## src/rtl/timer_sequencer_if.sv

```systemverilog
// rtl/timer_sequencer_if.sv - control bundle between the phase sequencer and the BCD seconds timer
interface timer_sequencer_if;
  logic       Tmr_Reset;
  logic       Tmr_Load;
  logic       Tmr_Start;
  logic [7:0] Tmr_Value;
  logic       Time_Out;

  modport master (output Tmr_Reset, output Tmr_Load, output Tmr_Start, output Tmr_Value, input Time_Out);
  modport slave  (input Tmr_Reset, input Tmr_Load, input Tmr_Start, input Tmr_Value, output Time_Out);
endinterface

```

## src/rtl/timer_sequencer.sv

```systemverilog
// rtl/timer_sequencer.sv - steps a BCD seconds timer through a programmed list of phase presets
// Optional TIMER_SEQ_LOOP_EN adds a Loop input that restarts the sequence without visiting IDLE.
module timer_sequencer #(
  parameter int DEPTH = 4,
  parameter int PTR_W = 2
) (
  input  logic             Clock,
  input  logic             Reset,
  input  logic             Prog_We,
  input  logic [PTR_W-1:0] Prog_Addr,
  input  logic [7:0]       Prog_Data,
  input  logic [PTR_W:0]   Num_Phases,
  input  logic             Go,
  input  logic             Abort,
`ifdef TIMER_SEQ_LOOP_EN
  input  logic             Loop,
`endif
  timer_sequencer_if.master tmr,
  output logic             Busy,
  output logic [PTR_W-1:0] Phase,
  output logic             Phase_Done,
  output logic             Seq_Done,
  output logic             Prog_Err
);

  typedef enum logic [2:0] {S_IDLE, S_CLEAR, S_LOAD, S_START, S_RUN, S_ABORT} state_t;

  localparam logic [PTR_W:0]   DEPTH_V = (PTR_W+1)'(DEPTH);
  localparam logic [PTR_W:0]   NUM_ONE = (PTR_W+1)'(1);
  localparam logic [PTR_W-1:0] PH_ONE  = PTR_W'(1);

  state_t           state, state_nxt;
  logic [PTR_W-1:0] phase_nxt;
  logic [PTR_W:0]   num_q, num_nxt;
  logic [7:0]       preset [DEPTH];
  logic             phase_done_nxt, seq_done_nxt, prog_err_nxt, wr_en;
  logic             data_ok, go_ok, last, loop_on;

  assign data_ok = (Prog_Data[7:4] <= 4'd9) && (Prog_Data[3:0] <= 4'd9) && ({1'b0, Prog_Addr} < DEPTH_V);
  assign go_ok   = (Num_Phases != '0) && (Num_Phases <= DEPTH_V);
  assign last    = ({1'b0, Phase} == (num_q - NUM_ONE));
`ifdef TIMER_SEQ_LOOP_EN
  assign loop_on = Loop;
`else
  assign loop_on = 1'b0;
`endif

  always_comb begin
    state_nxt      = state;
    phase_nxt      = Phase;
    num_nxt        = num_q;
    phase_done_nxt = 1'b0;
    seq_done_nxt   = 1'b0;
    prog_err_nxt   = 1'b0;
    wr_en          = 1'b0;
    if (state == S_IDLE) begin
      if (Prog_We) begin
        if (data_ok) wr_en = 1'b1;
        else         prog_err_nxt = 1'b1;
      end
      // Abort outranks Go; in IDLE that simply means Go is dropped.
      if (Go && !Abort) begin
        if (go_ok) begin
          state_nxt = S_CLEAR;
          num_nxt   = Num_Phases;
          phase_nxt = '0;
        end else begin
          prog_err_nxt = 1'b1;
        end
      end
    end else begin
      if (Prog_We) prog_err_nxt = 1'b1;
      if (Abort) begin
        state_nxt = (state == S_ABORT) ? S_IDLE : S_ABORT;
        phase_nxt = '0;
      end else begin
        case (state)
          S_CLEAR: state_nxt = S_LOAD;
          S_LOAD:  state_nxt = S_START;
          S_START: state_nxt = S_RUN;
          S_RUN: begin
            if (tmr.Time_Out) begin
              phase_done_nxt = 1'b1;
              if (last) begin
                seq_done_nxt = 1'b1;
                phase_nxt    = '0;
                state_nxt    = loop_on ? S_CLEAR : S_IDLE;
              end else begin
                phase_nxt = Phase + PH_ONE;
                state_nxt = S_CLEAR;
              end
            end
          end
          default: state_nxt = S_IDLE;
        endcase
      end
    end
  end

  // Strobes are registered from the next state so they line up with the state they belong to.
  always_ff @(posedge Clock or negedge Reset) begin
    if (!Reset) begin
      state         <= S_IDLE;
      Phase         <= '0;
      num_q         <= '0;
      Busy          <= 1'b0;
      Phase_Done    <= 1'b0;
      Seq_Done      <= 1'b0;
      Prog_Err      <= 1'b0;
      tmr.Tmr_Reset <= 1'b0;
      tmr.Tmr_Load  <= 1'b0;
      tmr.Tmr_Start <= 1'b0;
      tmr.Tmr_Value <= 8'h00;
      for (int i = 0; i < DEPTH; i++) preset[i] <= 8'h00;
    end else begin
      state         <= state_nxt;
      Phase         <= phase_nxt;
      num_q         <= num_nxt;
      Busy          <= (state_nxt != S_IDLE);
      Phase_Done    <= phase_done_nxt;
      Seq_Done      <= seq_done_nxt;
      Prog_Err      <= prog_err_nxt;
      tmr.Tmr_Reset <= (state_nxt == S_CLEAR) || (state_nxt == S_ABORT);
      tmr.Tmr_Load  <= (state_nxt == S_LOAD);
      tmr.Tmr_Start <= (state_nxt == S_START);
      if (state_nxt == S_LOAD) tmr.Tmr_Value <= preset[phase_nxt];
      if (wr_en) preset[Prog_Addr] <= Prog_Data;
    end
  end

endmodule
```

## src/flat_wrapper.sv

```systemverilog
// flat-port wrapper written by rule: the top's interface ports become plain ports
module timer_sequencer_flat 
#(
  parameter int DEPTH = 4,
  parameter int PTR_W = 2
)
  (Clock, Reset, Prog_We, Prog_Addr, Prog_Data, Num_Phases, Go, Abort, Busy, Phase, Phase_Done, Seq_Done, Prog_Err, tmr_Tmr_Reset, tmr_Tmr_Load, tmr_Tmr_Start, tmr_Tmr_Value, tmr_Time_Out);
  timer_sequencer_if tmr_i ();
  input  logic Clock;
  input  logic Reset;
  input  logic Prog_We;
  input  logic [PTR_W-1:0] Prog_Addr;
  input  logic [7:0] Prog_Data;
  input  logic [PTR_W:0] Num_Phases;
  input  logic Go;
  input  logic Abort;
  output logic Busy;
  output logic [PTR_W-1:0] Phase;
  output logic Phase_Done;
  output logic Seq_Done;
  output logic Prog_Err;
  output wire logic [$bits(tmr_i.Tmr_Reset)-1:0] tmr_Tmr_Reset;
  output wire logic [$bits(tmr_i.Tmr_Load)-1:0] tmr_Tmr_Load;
  output wire logic [$bits(tmr_i.Tmr_Start)-1:0] tmr_Tmr_Start;
  output wire logic [$bits(tmr_i.Tmr_Value)-1:0] tmr_Tmr_Value;
  input wire logic [$bits(tmr_i.Time_Out)-1:0] tmr_Time_Out;
  assign tmr_Tmr_Reset = tmr_i.Tmr_Reset;
  assign tmr_Tmr_Load = tmr_i.Tmr_Load;
  assign tmr_Tmr_Start = tmr_i.Tmr_Start;
  assign tmr_Tmr_Value = tmr_i.Tmr_Value;
  assign tmr_i.Time_Out = tmr_Time_Out;
  timer_sequencer #(.DEPTH(DEPTH), .PTR_W(PTR_W)) u_core (.Clock(Clock), .Reset(Reset), .Prog_We(Prog_We), .Prog_Addr(Prog_Addr), .Prog_Data(Prog_Data), .Num_Phases(Num_Phases), .Go(Go), .Abort(Abort), .tmr(tmr_i), .Busy(Busy), .Phase(Phase), .Phase_Done(Phase_Done), .Seq_Done(Seq_Done), .Prog_Err(Prog_Err));
endmodule
```

## config.mk

```make
export PLATFORM = asap7
export DESIGN_NAME = timer_sequencer_flat
export DESIGN_NICKNAME = d
export VERILOG_FILES = /design/src/rtl/timer_sequencer_if.sv /design/src/rtl/timer_sequencer.sv /design/src/flat_wrapper.sv
export SDC_FILE = /design/constraint.sdc
export NUM_CORES = 1
export LEC_CHECK = 0
export BUFFER_PORTS_ARGS = -buffer_cell BUFx3_ASAP7_75t_R
export CORE_ASPECT_RATIO = 1.4
export CORE_UTILIZATION = 40
export CORNER = TC
export CTS_CLUSTER_SIZE = 40
export DETAILED_ROUTE_END_ITERATION = 16
export SLEW_MARGIN = 10
export SYNTH_ARGS = -nofsm -noshare
export SYNTH_HDL_FRONTEND = slang
export SYNTH_SLANG_ARGS = --single-unit
```

## constraint.sdc

```tcl
# times in ps, capacitances in fF
create_clock -name Clock -period 325 [get_ports Clock]
set_input_delay 32.5 -clock Clock [delete_from_list [all_inputs] [get_ports Clock]]
set_output_delay 32.5 -clock Clock [all_outputs]
set_load 1 [all_outputs]
```

Word-level counts from Yosys, hierarchy flattened --
Index checks and enable logic that the tools add are counted.
Word-level totals: bits in writable memories 0, bits in read-only memories 0, memories 0, word-level logic and storage cells 84, bits in registers 55, bits in latches 0
Operators by class: reductions and logical operators 10, eq/ne operators 10, multiplexer cells 39, multipliers 0, magnitude comparators 6, divide/modulo/power cells 0, $add $sub $neg 2, bitwise logic cells 2, shifts and indexed selects 0
Operator list (count):
- 32-bit bitwise mux | 1
- 8-bit 2-to-1 mux | 3
- 1-bit 2-to-1 mux | 19
- 3-bit 2-to-1 mux | 6
- 8-bit binary-select mux with 2-bit select | 1
- 8-bit demux with 2-bit select | 1
- 2-bit 2-to-1 mux | 7
- 3-bit by 2-bit equality test with 1-bit output (second input constant) | 4
- 3-bit one-hot mux with 4 select lines | 1
- 3-bit equality test (second input constant) | 3
- 4-bit less-or-equal comparator (second input constant) | 2
- 3-bit by 1-bit equality test with 1-bit output (second input constant) | 2
- 3-bit >= comparator (second input constant) | 2
- 2-bit inverter with 3-bit output | 2
- 3-bit nonzero test | 2
- 1-bit logical AND | 4
- 2-bit by 3-bit equality test with 1-bit output | 1
- 3-bit less-or-equal comparator (second input constant) | 1
- 3-bit logical NOT | 1
- 3-bit by 1-bit < comparator with 1-bit output (second input constant) | 1
- 3-bit AND reduction | 1
- 3-bit by 1-bit subtractor with 3-bit output (second input constant) | 1
- 2-bit by 1-bit adder with 2-bit output (second input constant) | 1
- 1-bit logical NOT | 1
- 1-bit logical OR | 1

Logic depth before layout (Yosys ltp) --
Gate-level depths: netlist of the first run.
depth after elaboration 11, mapped depth 9, depth with buffers taken out 6

Worst setup path before layout of the first run --
OpenSTA, ideal clock, no wires.
path type reg2reg, start point register u_core.state[0], end point register u_core.tmr.Tmr_Value[6] (netlist name), library setup time 19.2 ps, arrival 300.5 ps, stages on the path, launching flop included 9, path slack 5.3 ps, clock period less this slack 319.7 ps, buffers on the path 2, cell sequence DFFASRHQNx1 -> BUFx6f -> AND3x1 -> AND5x1 -> OR4x2 -> NAND2x2 -> BUFx12f -> OA211x2 -> OA31x2
On the way: cells in the longest elaborated chain, start to end 8
RTL lines:
- start: declaration | RTL line timer_sequencer.sv:32 | state_t state, state_nxt;
- start signal: assignment | RTL line timer_sequencer.sv:116 | state <= state_nxt;
- 3-bit equality test | RTL line timer_sequencer.sv:77 | case (state)
- 2-bit 2-to-1 mux | RTL line timer_sequencer.sv:77
- 2-bit 2-to-1 mux | RTL line timer_sequencer.sv:73 | if (Abort) begin
- 2-bit 2-to-1 mux * | RTL line timer_sequencer.sv:56 | if (state == S_IDLE) begin
- via u_core.phase_nxt[0] | RTL line timer_sequencer.sv:33 | logic [PTR_W-1:0] phase_nxt;
- 2-bit inverter with 3-bit output (implied by the code) * | RTL line timer_sequencer.sv:126 | if (state_nxt == S_LOAD) tmr.Tmr_Value <= preset[phase_nxt];
- 8-bit binary-select mux with 2-bit select * | RTL line timer_sequencer.sv:126
- 8-bit 2-to-1 mux (implied by the code) * (2 in a row) | RTL line timer_sequencer.sv:126
Mark *: on every way through the listed nets, which the timed path passes. The rest lies on a longest branch. The select of a mux whose other input is x is not followed. A chain may end at the register's enable or synchronous reset.

Final worst setup path of the first run --
start point register u_core.state[2], end point register u_core.preset[30] (netlist bit)
On the way: cells in the longest elaborated chain, start to end 2
RTL lines:
- 3-bit logical NOT | RTL line timer_sequencer.sv:56
- 1-bit 2-to-1 mux | RTL line timer_sequencer.sv:56
- end signal: indexed assignment | RTL line timer_sequencer.sv:127 | if (wr_en) preset[Prog_Addr] <= Prog_Data;
- end: declaration | RTL line timer_sequencer.sv:35 | logic [7:0] preset [DEPTH];
No other way between the ends.

==> impl_metrics.toml, run 1 <==
[worst_setup_path]
critical_path_class = "reg -> reg"
reg2reg_from = "u_core.state[2]"
rr_worst_depth = 9
crit_chain = "BUFx3 -> NAND3x2 -> BUFx3 -> OR3x1 -> OR2x2 -> OR3x1 -> BUFx6f -> NAND2x2 -> OA21x2"
rr_endpoint = "u_core.preset[30]"
critPathMaxFanout = 8
end_kind = "register"
r2r_slack_ps = 1
endpoint = "u_core.preset[30]"
cp.depth = 9
startpoint_type = "register"
critPathSlowestCell = "DFFASRHQNx1"
crit_required_ps = 368
critPathTopFamily = "simple AND/OR/NAND/NOR gates"
critPathLaunch = "u_core.state[2]"
max_stage_delay_ps = 69
cp.buffers_inverters = 3
worstPathArrival_ps = 367

[clocking]
cts_sinks = 55
htree_levels = 2
clock_latency_ps = 60
tritoncts = "built"
cts_buffers = 5
cts_root_buf = "BUFx4"
clockBufferDepth = 2
clkTransAtPathRegs_ps = 31

[timing]
hold_violations = 0
fmax_ghz = 3.09
slew_viol_final = 0
tightest_slew_ps = 177
period_share_pct = 99.7
fin_worst_skew_ps = 4.77
setup_violations = 0
rsz0062_at_grt = "true"
whs_ps = 2.99
slew_headroom_pct = 44.6
period_minus_slack_ps = 324

[synth]
ys_warn_count = 1
yosysUniqueCellTypes = 32
yosysMostFrequentCell = "DFFASRHQNx1"
synth_common_cells = "DFFASRHQNx1, INVx1, AO21x1, NOR2x1, NAND2x1"
synthArstFlopShare_pct = 100
yosysSeqAreaShare_pct = 47.9
synthCells = 304
yosys_register_bits = 55
synth_largest_area_cell = "DFFASRHQNx1"
syn_area_um2 = 43.5
ys.flop_type = "DFFASRHQNx1"
avgSynthCellArea_um2 = 0.143
synthTopCellsByArea = "DFFASRHQNx1, AO21x1, INVx1, NOR2x1, NAND2x1"
synth_top_cell_area_share_pct = 47.9

[global_routing]
grt_max_degree = 56
grt_pass1_wl_um = 1380
grt-ovfl-total = 0
grt_use_total_pct = 7.08
grt_pass1_vias = 2852

[power]
power_mw = 0.970
switching_power_mw = 0.328
leakage_nw = 39.1
ir_drop_uv = 4110
combPwrFrac_pct = 46.8
p_seq_share_pct = 41.2
p_sw_share_pct = 33.8
power_density_nw_per_um2 = 17600
intPower_mw = 0.642
p_clk_share_pct = 12.0

[floorplanning]
dieWidth_um = 10.8
fp.coreArea_um2 = 106
die-area_um2 = 155
start_util_pct = 41.0
rows = 45
die_y_um = 14.3
num_io_pins = 36

[drt]
via_per_inst = 5.97
routed-via-count = 3068
drtIter0Drc = 54
wire_per_inst_um = 1.77
drc = 0
first_pass_iters = 2
ant_nets = 0
routed_wl_um = 911

[finish]
antenna_cells = 0
final_nets = 442
area_growth_pct = 26.6
drive_gt1_share_pct = 32.1
fin_util_pct = 51.9
final_cells = 514

[placement]
routabilityCongestion = 0.519
dp_hpwl_um = 605
port_buffers = 35
dp_cells = 482

[worst_hold_path]
hold_class = "in -> reg"

[status]
status = "completed"

[flow_run]
drv_cap = 0
## sequential cells by signal (all words and copies together) (netlist names)
register / count
u_core.Prog_Err: 1
u_core.Busy: 1
u_core.tmr.Tmr_Reset: 1
u_core.Phase_Done: 1
u_core.num_q: 3
u_core.state: 3
u_core.tmr.Tmr_Start: 1
u_core.tmr.Tmr_Load: 1
u_core.Phase: 2
u_core.tmr.Tmr_Value: 8
u_core.Seq_Done: 1
u_core.preset: 32
## tightest hold or removal path, cell delays in order
cell,delay [ps]
BUFx2,15
BUFx3,16
AO22x1,18
## power by group through the flow
stage               combinational [mW]  sequential (mW)  clock [mW]
floorplan                        0.350            0.392           0
global placement                 0.424            0.405           0
detailed placement               0.428            0.404           0
CTS                              0.437            0.397       0.118
global route                     0.477            0.405       0.123
finish                           0.454            0.400       0.116
## how the worst min path moves through the flow
stage,startpoint,endpoint,slack [ps],depth (start not counted)
after global routing,Prog_We,u_core.Prog_Err,1,3
final,Prog_We,u_core.Prog_Err,3,3
after CTS,Prog_We,u_core.Prog_Err,3,3
after floorplan,Reset,u_core.Busy,11,0
after detailed placement,Prog_We,u_core.Prog_Err,57,2
after global placement,Prog_We,u_core.Prog_Err,56,2
## per-layer routing
layer / wire [µm] / part of all wire [%] / GRT usage [%] / vias to the layer above
M5: 25 / 2.7 / 2.23 / 0
M3: 495 / 54 / 15.2 / 150
M4: 62 / 6.8 / 1.64 / 19
M6: 0 / 0 / 0 / 0
M2: 327 / 36 / 15.3 / 1704
M7: 0 / 0 / 0 / -
M1: - / - / - / 1195
## logic make-up after synthesis
group                  count (synthesis)  share of synthesized area (%)
AND/OR/NAND/NOR                       92                           19.5
AO/OA/AOI/OAI                         84                           22.4
buffers and inverters                 70                           9.44
flip-flops                            55                           47.9
XOR/XNOR                               2                          0.737
other                                  1                          0.100
## cells in the final DEF, fill, tap and decap left out, types with 2 or more instances in the layout
master	Yosys	final
BUFx3	1	52
OA31x2	8	8
OR3x1	7	7
AND3x1	15	15
NAND2x2	1	6
OR4x1	7	7
AOI211x1	8	8
AND5x1	3	3
OA21x2	15	15
OA211x2	10	11
BUFx4	0	5
TIEHIx1	1	55
DFFASRHQNx1	55	55
OR2x2	2	2
INVx1	51	51
BUFx6f	4	9
BUFx2	13	14
AND4x1	2	2
NAND2x1	20	16
AO21x1	39	39
NOR2x1	25	25
AND2x2	6	6
## repair_timing
action,in CTS,in global routing
cloned,1,3
setup buffers,1,7
pin swaps,1,14
resized for setup,0,9
hold buffers,13,0
hold endpoints to repair,39,0
endpoints found under the setup margin,8,16
## stage by stage
step	TNS (ps)	cell area (µm²)	worst slack [ps]
3_3_place_gp	-11.7	51.7	-2.25
2_1_floorplan	0	45.9	5.31
4_1_cts	0	53.9	3.30
5_1_grt	-56.9	55.1	-7.77
6_report	0	55.1	1.01
3_5_place_dp	-35.0	51.7	-5.14
## final cells by class
class,count,area (µm²)
Timing Repair Buffer,75,6.88
Multi-Input combinational cell,180,19.2
Clock buffer,7,0.889
Tie cell,55,2.41
Sequential cell,55,20.8
Inverter,51,2.23
Clock inverter,1,0.0729
Tap cell,90,2.62
Fill cell,596,51.2
Power figures use the tool's default switching activity.
==> inputs of run 2 (changes only) <==
--- a/config.mk
+++ b/config.mk
@@ -7,10 +7,11 @@
 export LEC_CHECK = 0
 export BUFFER_PORTS_ARGS = -buffer_cell BUFx3_ASAP7_75t_R
 export CORE_ASPECT_RATIO = 1.4
-export CORE_UTILIZATION = 40
+export CORE_UTILIZATION = 53
 export CORNER = TC
 export CTS_CLUSTER_SIZE = 40
 export DETAILED_ROUTE_END_ITERATION = 16
+export PLACE_DENSITY = 0.78
 export SLEW_MARGIN = 10
 export SYNTH_ARGS = -nofsm -noshare
 export SYNTH_HDL_FRONTEND = slang
==> run 2 against run 1 <==
Clock skew grew 1.2 ps. Combinational power shrank 2%. Die area shrank 21%. Routed wire length shrank 10%. Register-to-register slack gained 7 ps. Core utilization grew 16 points. Sequential cell count is the same. Sequential share of layout area grew 0.51 points. Sequential power shrank 1%. Final area shrank 1.3%. Critical path depth shrank 2. Critical path type unchanged.
==> impl_metrics.toml, run 2 (synthesis gave the netlist of run 1 again) <==
[timing]
whs_ps = 5.41
slew_headroom_pct = 48.4
period_share_pct = 97.6
slew_viol_final = 0
fmax_ghz = 3.15
worst_slack_ps = 7.83
rsz0062_at_grt = "true"
period_minus_slack_ps = 317
setup_violations = 0
tightest_slew_ps = 165
hold_violations = 0
fin_worst_skew_ps = 6.00

[power]
power_density_nw_per_um2 = 17200
leakage_nw = 37.9
ir_drop_uv = 5090

[floorplanning]
start_util_pct = 54.3
die_y_um = 12.7
fp.coreArea_um2 = 80.2
dieWidth_um = 9.66
die-area_um2 = 123
rows = 39
num_io_pins = 36

[placement]
port_buffers = 35
dp_hpwl_um = 566
pre_cts_slack_ps = 2.23
routabilityCongestion = 0.595

[status]
status = "completed"

[finish]
drive_gt1_share_pct = 32.0
final_nets = 446
largest-register = "u_core.preset"
multi_input_comb_area_um2 = 18.8
largest_register_ffs = 32
seqCellArea_um2 = 20.8
fillCellCount = 418
antenna_cells = 0
mostFrequentLayoutCells = "DFFASRHQNx1, TIEHIx1, BUFx3, INVx1, AO21x1"
area_growth_pct = 24.9
top_regs = "u_core.preset (32), u_core.tmr.Tmr_Value (8)"

[drt]
m2_length_um = 269
m3WireLength_um = 452
first_pass_iters = 4
drc = 0
drtIter0Drc = 53
routed_wl_um = 816
wire_per_inst_um = 1.61
ant_nets = 0
routed-via-count = 3146
via_per_inst = 6.22
dr_wl_m4_um = 64

[worst_setup_path]
rr_endpoint = "u_core.tmr.Tmr_Value[4]"
critical_path_class = "reg -> reg"
rr_worst_depth = 7
reg2reg_from = "u_core.state[0]"
critPathMaxFanout = 16
endpoint = "u_core.tmr.Tmr_Value[4]"
critPathLaunch = "u_core.state[0]"
crit_required_ps = 383
worstPathArrival_ps = 375
r2r_slack_ps = 8
startpoint_type = "register"
end_kind = "register"

[flow_run]
drv_cap = 0

[global_routing]
grt_pass1_wl_um = 1360
grt_max_degree = 56
grt-ovfl-total = 0
grt_pass1_vias = 2987
grt_use_total_pct = 8.68

[clocking]
tritoncts = "built"
clkTransAtPathRegs_ps = 48
clock_latency_ps = 60
htree_levels = 2
cts_sinks = 55
clockBufferDepth = 2
cts_root_buf = "BUFx2"
cts_buffers = 5

[worst_hold_path]
hold_class = "in -> reg"
## run 2: what timing repair did
| action | in CTS | in global routing |
|---|---|---|
| resized for setup | 0 | 2 |
| cloned | 1 | 0 |
| hold endpoints to repair | 90 | 15 |
| setup endpoints to repair | 8 | 3 |
| setup buffers | 1 | 4 |
| pin swaps | 1 | 1 |
| hold buffers | 15 | 5 |
## run 2: per-layer routing
metal  GRT usage (%)  share of wire (%)  up-vias
M7                 0                  0        -
M6                 0                  0        0
M5              3.41                3.7        0
M4              1.99                7.8       32
M3              19.4                 55      197
M2              17.4                 33     1714
M1                 -                  -     1203
## run 2: critical path: stages (launching register included)
cell and delay [ps]:
DFFASRHQNx1 83, AND3x2 32, AND5x2 30, OR4x2 53, BUFx6f 27, AO21x1 24
OA211x2 37, OA31x2 24
## run 2: area by class of cell
type                    instances  share of cell area (%)
flip-flops and latches         55                    38.3
multi-input cells             179                    34.6
repair buffers                 80                    13.0
tie cells                      55                    4.42
well taps                      78                    4.18
inverters                      51                    4.10
clock buffers                   7                    1.18
clock inverters                 1                   0.161
## run 2: worst min-delay path by stage
| stage | slack, ps | to | start | depth (start not counted) |
|---|---|---|---|---|
| 6_report | 5 | u_core.preset[19] | Prog_Data[3] | 3 |
| 5_1_grt | 0.6 | u_core.preset[10] | Prog_Data[2] | 3 |
| 4_1_cts | 0.4 | u_core.preset[16] | Prog_Data[0] | 3 |
| 3_5_place_dp | 56 | u_core.Prog_Err | Prog_We | 2 |
| 3_3_place_gp | 56 | u_core.Prog_Err | Prog_We | 2 |
| 2_1_floorplan | 11 | u_core.Busy | Reset | 0 |
## run 2: stage by stage
stage	area (µm²)	total power [mW]	std cells	util, %	setup TNS, ps
after floorplan	45.9	0.742	358	-	0
after global placement	51.5	0.822	472	64.2	0
after detailed placement	51.5	0.829	472	64.2	0
after CTS	53.5	0.927	497	66.7	0
after global routing	54.4	0.969	506	67.8	-0.159
final	54.4	0.935	506	67.8	0
## run 2: power by group
part	total, mW	switching [mW]	internal [mW]
clock	0.0957	0.0625	0.0332
sequential	0.396	0.0690	0.327
combinational	0.444	0.188	0.255
==> inputs of run 3 (changes only) <==
--- a/config.mk
+++ b/config.mk
@@ -7,6 +7,7 @@
 export LEC_CHECK = 0
 export BUFFER_PORTS_ARGS = -buffer_cell BUFx3_ASAP7_75t_R
 export CORE_ASPECT_RATIO = 1.4
+export CORE_MARGIN = 0.5
 export CORE_UTILIZATION = 53
 export CORNER = TC
 export CTS_CLUSTER_SIZE = 40
==> run 3 against run 2 <==
Clock skew is 0.10 ps lower. Global-route usage up 1.6 points. Register-to-register slack got worse by 6 ps. Sequential power about the same. Setup slack got worse by 6.1 ps. Critical path type unchanged. Highest routed layer unchanged.
==> impl_metrics.toml, run 3 (synthesis gave the netlist of run 1 again) <==
[timing]
fin_worst_skew_ps = 5.89
fmax_ghz = 3.09
tightest_slew_ps = 175
rsz0062_at_grt = "true"
setup_violations = 0
slew_viol_final = 0
period_minus_slack_ps = 323
slew_headroom_pct = 45.4
worst_slack_ps = 1.77
hold_violations = 0
period_share_pct = 99.5

[worst_setup_path]
end_kind = "register"
critPathSlowestCell = "DFFASRHQNx1"
worstPathArrival_ps = 366
crit_required_ps = 367
critPathLaunch = "u_core.state[1]"
critical_path_class = "reg -> reg"
max_stage_delay_ps = 68
critPathMaxFanout = 16
reg2reg_from = "u_core.state[1]"
cp.buffers_inverters = 1
crit_chain = "BUFx6f -> AND3x1 -> AND5x1 -> OR4x2 -> NAND2x2 -> OA211x2 -> OA31x2"
startpoint_type = "register"
critPathTopFamily = "simple AND/OR/NAND/NOR gates"

[worst_hold_path]
hold_class = "in -> reg"
min_from = "Num_Phases[2]"

[clocking]
cts_resized = 0
htree_levels = 2
clockBufferDepth = 2
clkTransAtPathRegs_ps = 45
cts_root_buf = "BUFx2"
tritoncts = "built"
clock_latency_ps = 58
cts_sinks = 55
cts_buffers = 5

[drt]
dr_wl_m4_um = 60
m3WireLength_um = 454
ant_nets = 0
m2_length_um = 262
wire_per_inst_um = 1.62
first_pass_iters = 2
routed-via-count = 3117
drc = 0
drtIter0Drc = 54
via_per_inst = 6.27
routed_wl_um = 804

[finish]
antenna_cells = 0
area_growth_pct = 23.3
fin_util_pct = 66.9
fillCellCount = 443
top_regs = "u_core.preset (32), u_core.tmr.Tmr_Value (8)"
seqCellArea_um2 = 20.8
drive_gt1_share_pct = 30.1
largest_register_ffs = 32
final_nets = 438
mostFrequentLayoutCells = "DFFASRHQNx1, TIEHIx1, BUFx3, INVx1, AO21x1"
final_cells = 497
multi_input_comb_area_um2 = 18.6
largest-register = "u_core.preset"

[floorplanning]
num_io_pins = 36
dieWidth_um = 8.66
start_util_pct = 54.3
rows = 39
die_y_um = 11.7
fp.coreArea_um2 = 80.2
die-area_um2 = 102

[global_routing]
grt_max_degree = 56
grt_pass1_vias = 2915
grt-ovfl-total = 0
grt_use_total_pct = 10.3
grt_pass1_wl_um = 1340

[placement]
pre_cts_slack_ps = 1.02
routabilityCongestion = 0.605
port_buffers = 35
dp_cells = 470
dp_hpwl_um = 561

[power]
leakage_nw = 37.2
ir_drop_uv = 4430
power_density_nw_per_um2 = 17500

[flow_run]
drv_cap = 0

[status]
status = "completed"
[run 3: changes by cell type in the layout (fill, tap and decap cells not counted), sizes merged]
cell / change
BUF: -8
INV: -1
[run 3: final timing paths]
check                                          end  slack [ps]  cells past startpoint
max                        u_core.tmr.Tmr_Value[6]           2                      7
min                                u_core.num_q[2]           3                      3
max reg2reg                u_core.tmr.Tmr_Value[6]           2                      7
min reg2reg                      u_core.preset[28]          68                      2
max in group asynchronous        u_core.preset[27]         270                      2
min in group asynchronous        u_core.preset[25]           9                      2
[run 3: layout make-up]
type	instances	share of cell area (%)
Timing Repair Buffer	72	12.1
Multi-Input combinational cell	179	34.7
Sequential cell	55	38.8
Inverter	51	4.16
Tie cell	55	4.48
Tap cell	78	4.24
Clock buffer	7	1.39
[run 3: report_power, final]
| part | internal, mW | switching [mW] |
|---|---|---|
| combinational | 0.255 | 0.189 |
| clock | 0.0390 | 0.0589 |
| sequential | 0.327 | 0.0669 |
| total | 0.621 | 0.315 |
[run 3: tightest hold or removal path: cells and delay by family]
family | cells | cell delay [ps]
AOI/OAI and AO/OA | 2 | 36
buffers and inverters | 1 | 16
[run 3: routing by layer]
layer | GRT usage [%] | vias up | share of wire (%)
M1 | - | 1186 | -
M2 | 20.5 | 1710 | 33
M3 | 23.6 | 180 | 56
M4 | 2.25 | 41 | 7.5
M5 | 3.66 | 0 | 3.4
M6 | 0 | 0 | 0
M7 | 0 | - | 0
[run 3: timing repair]
action                     4_1_cts  5_1_grt
setup buffers                    2        4
hold endpoints to repair        61        0
pin swaps                        1        1
hold buffers                    13        0
gates cloned                     1        0
setup endpoints to repair        4        8
[run 3: stage by stage]
stage	hold WS (ps)	power (mW)	TNS, ps	cell area (µm²)
after floorplan	11.3	0.742	0	45.9
after global placement	56.3	0.821	0	51.3
after detailed placement	56.5	0.828	0	51.3
after CTS	1.35	0.930	0	53.3
after global routing	0.478	0.969	-27.2	53.7
final	2.70	0.937	0	53.7
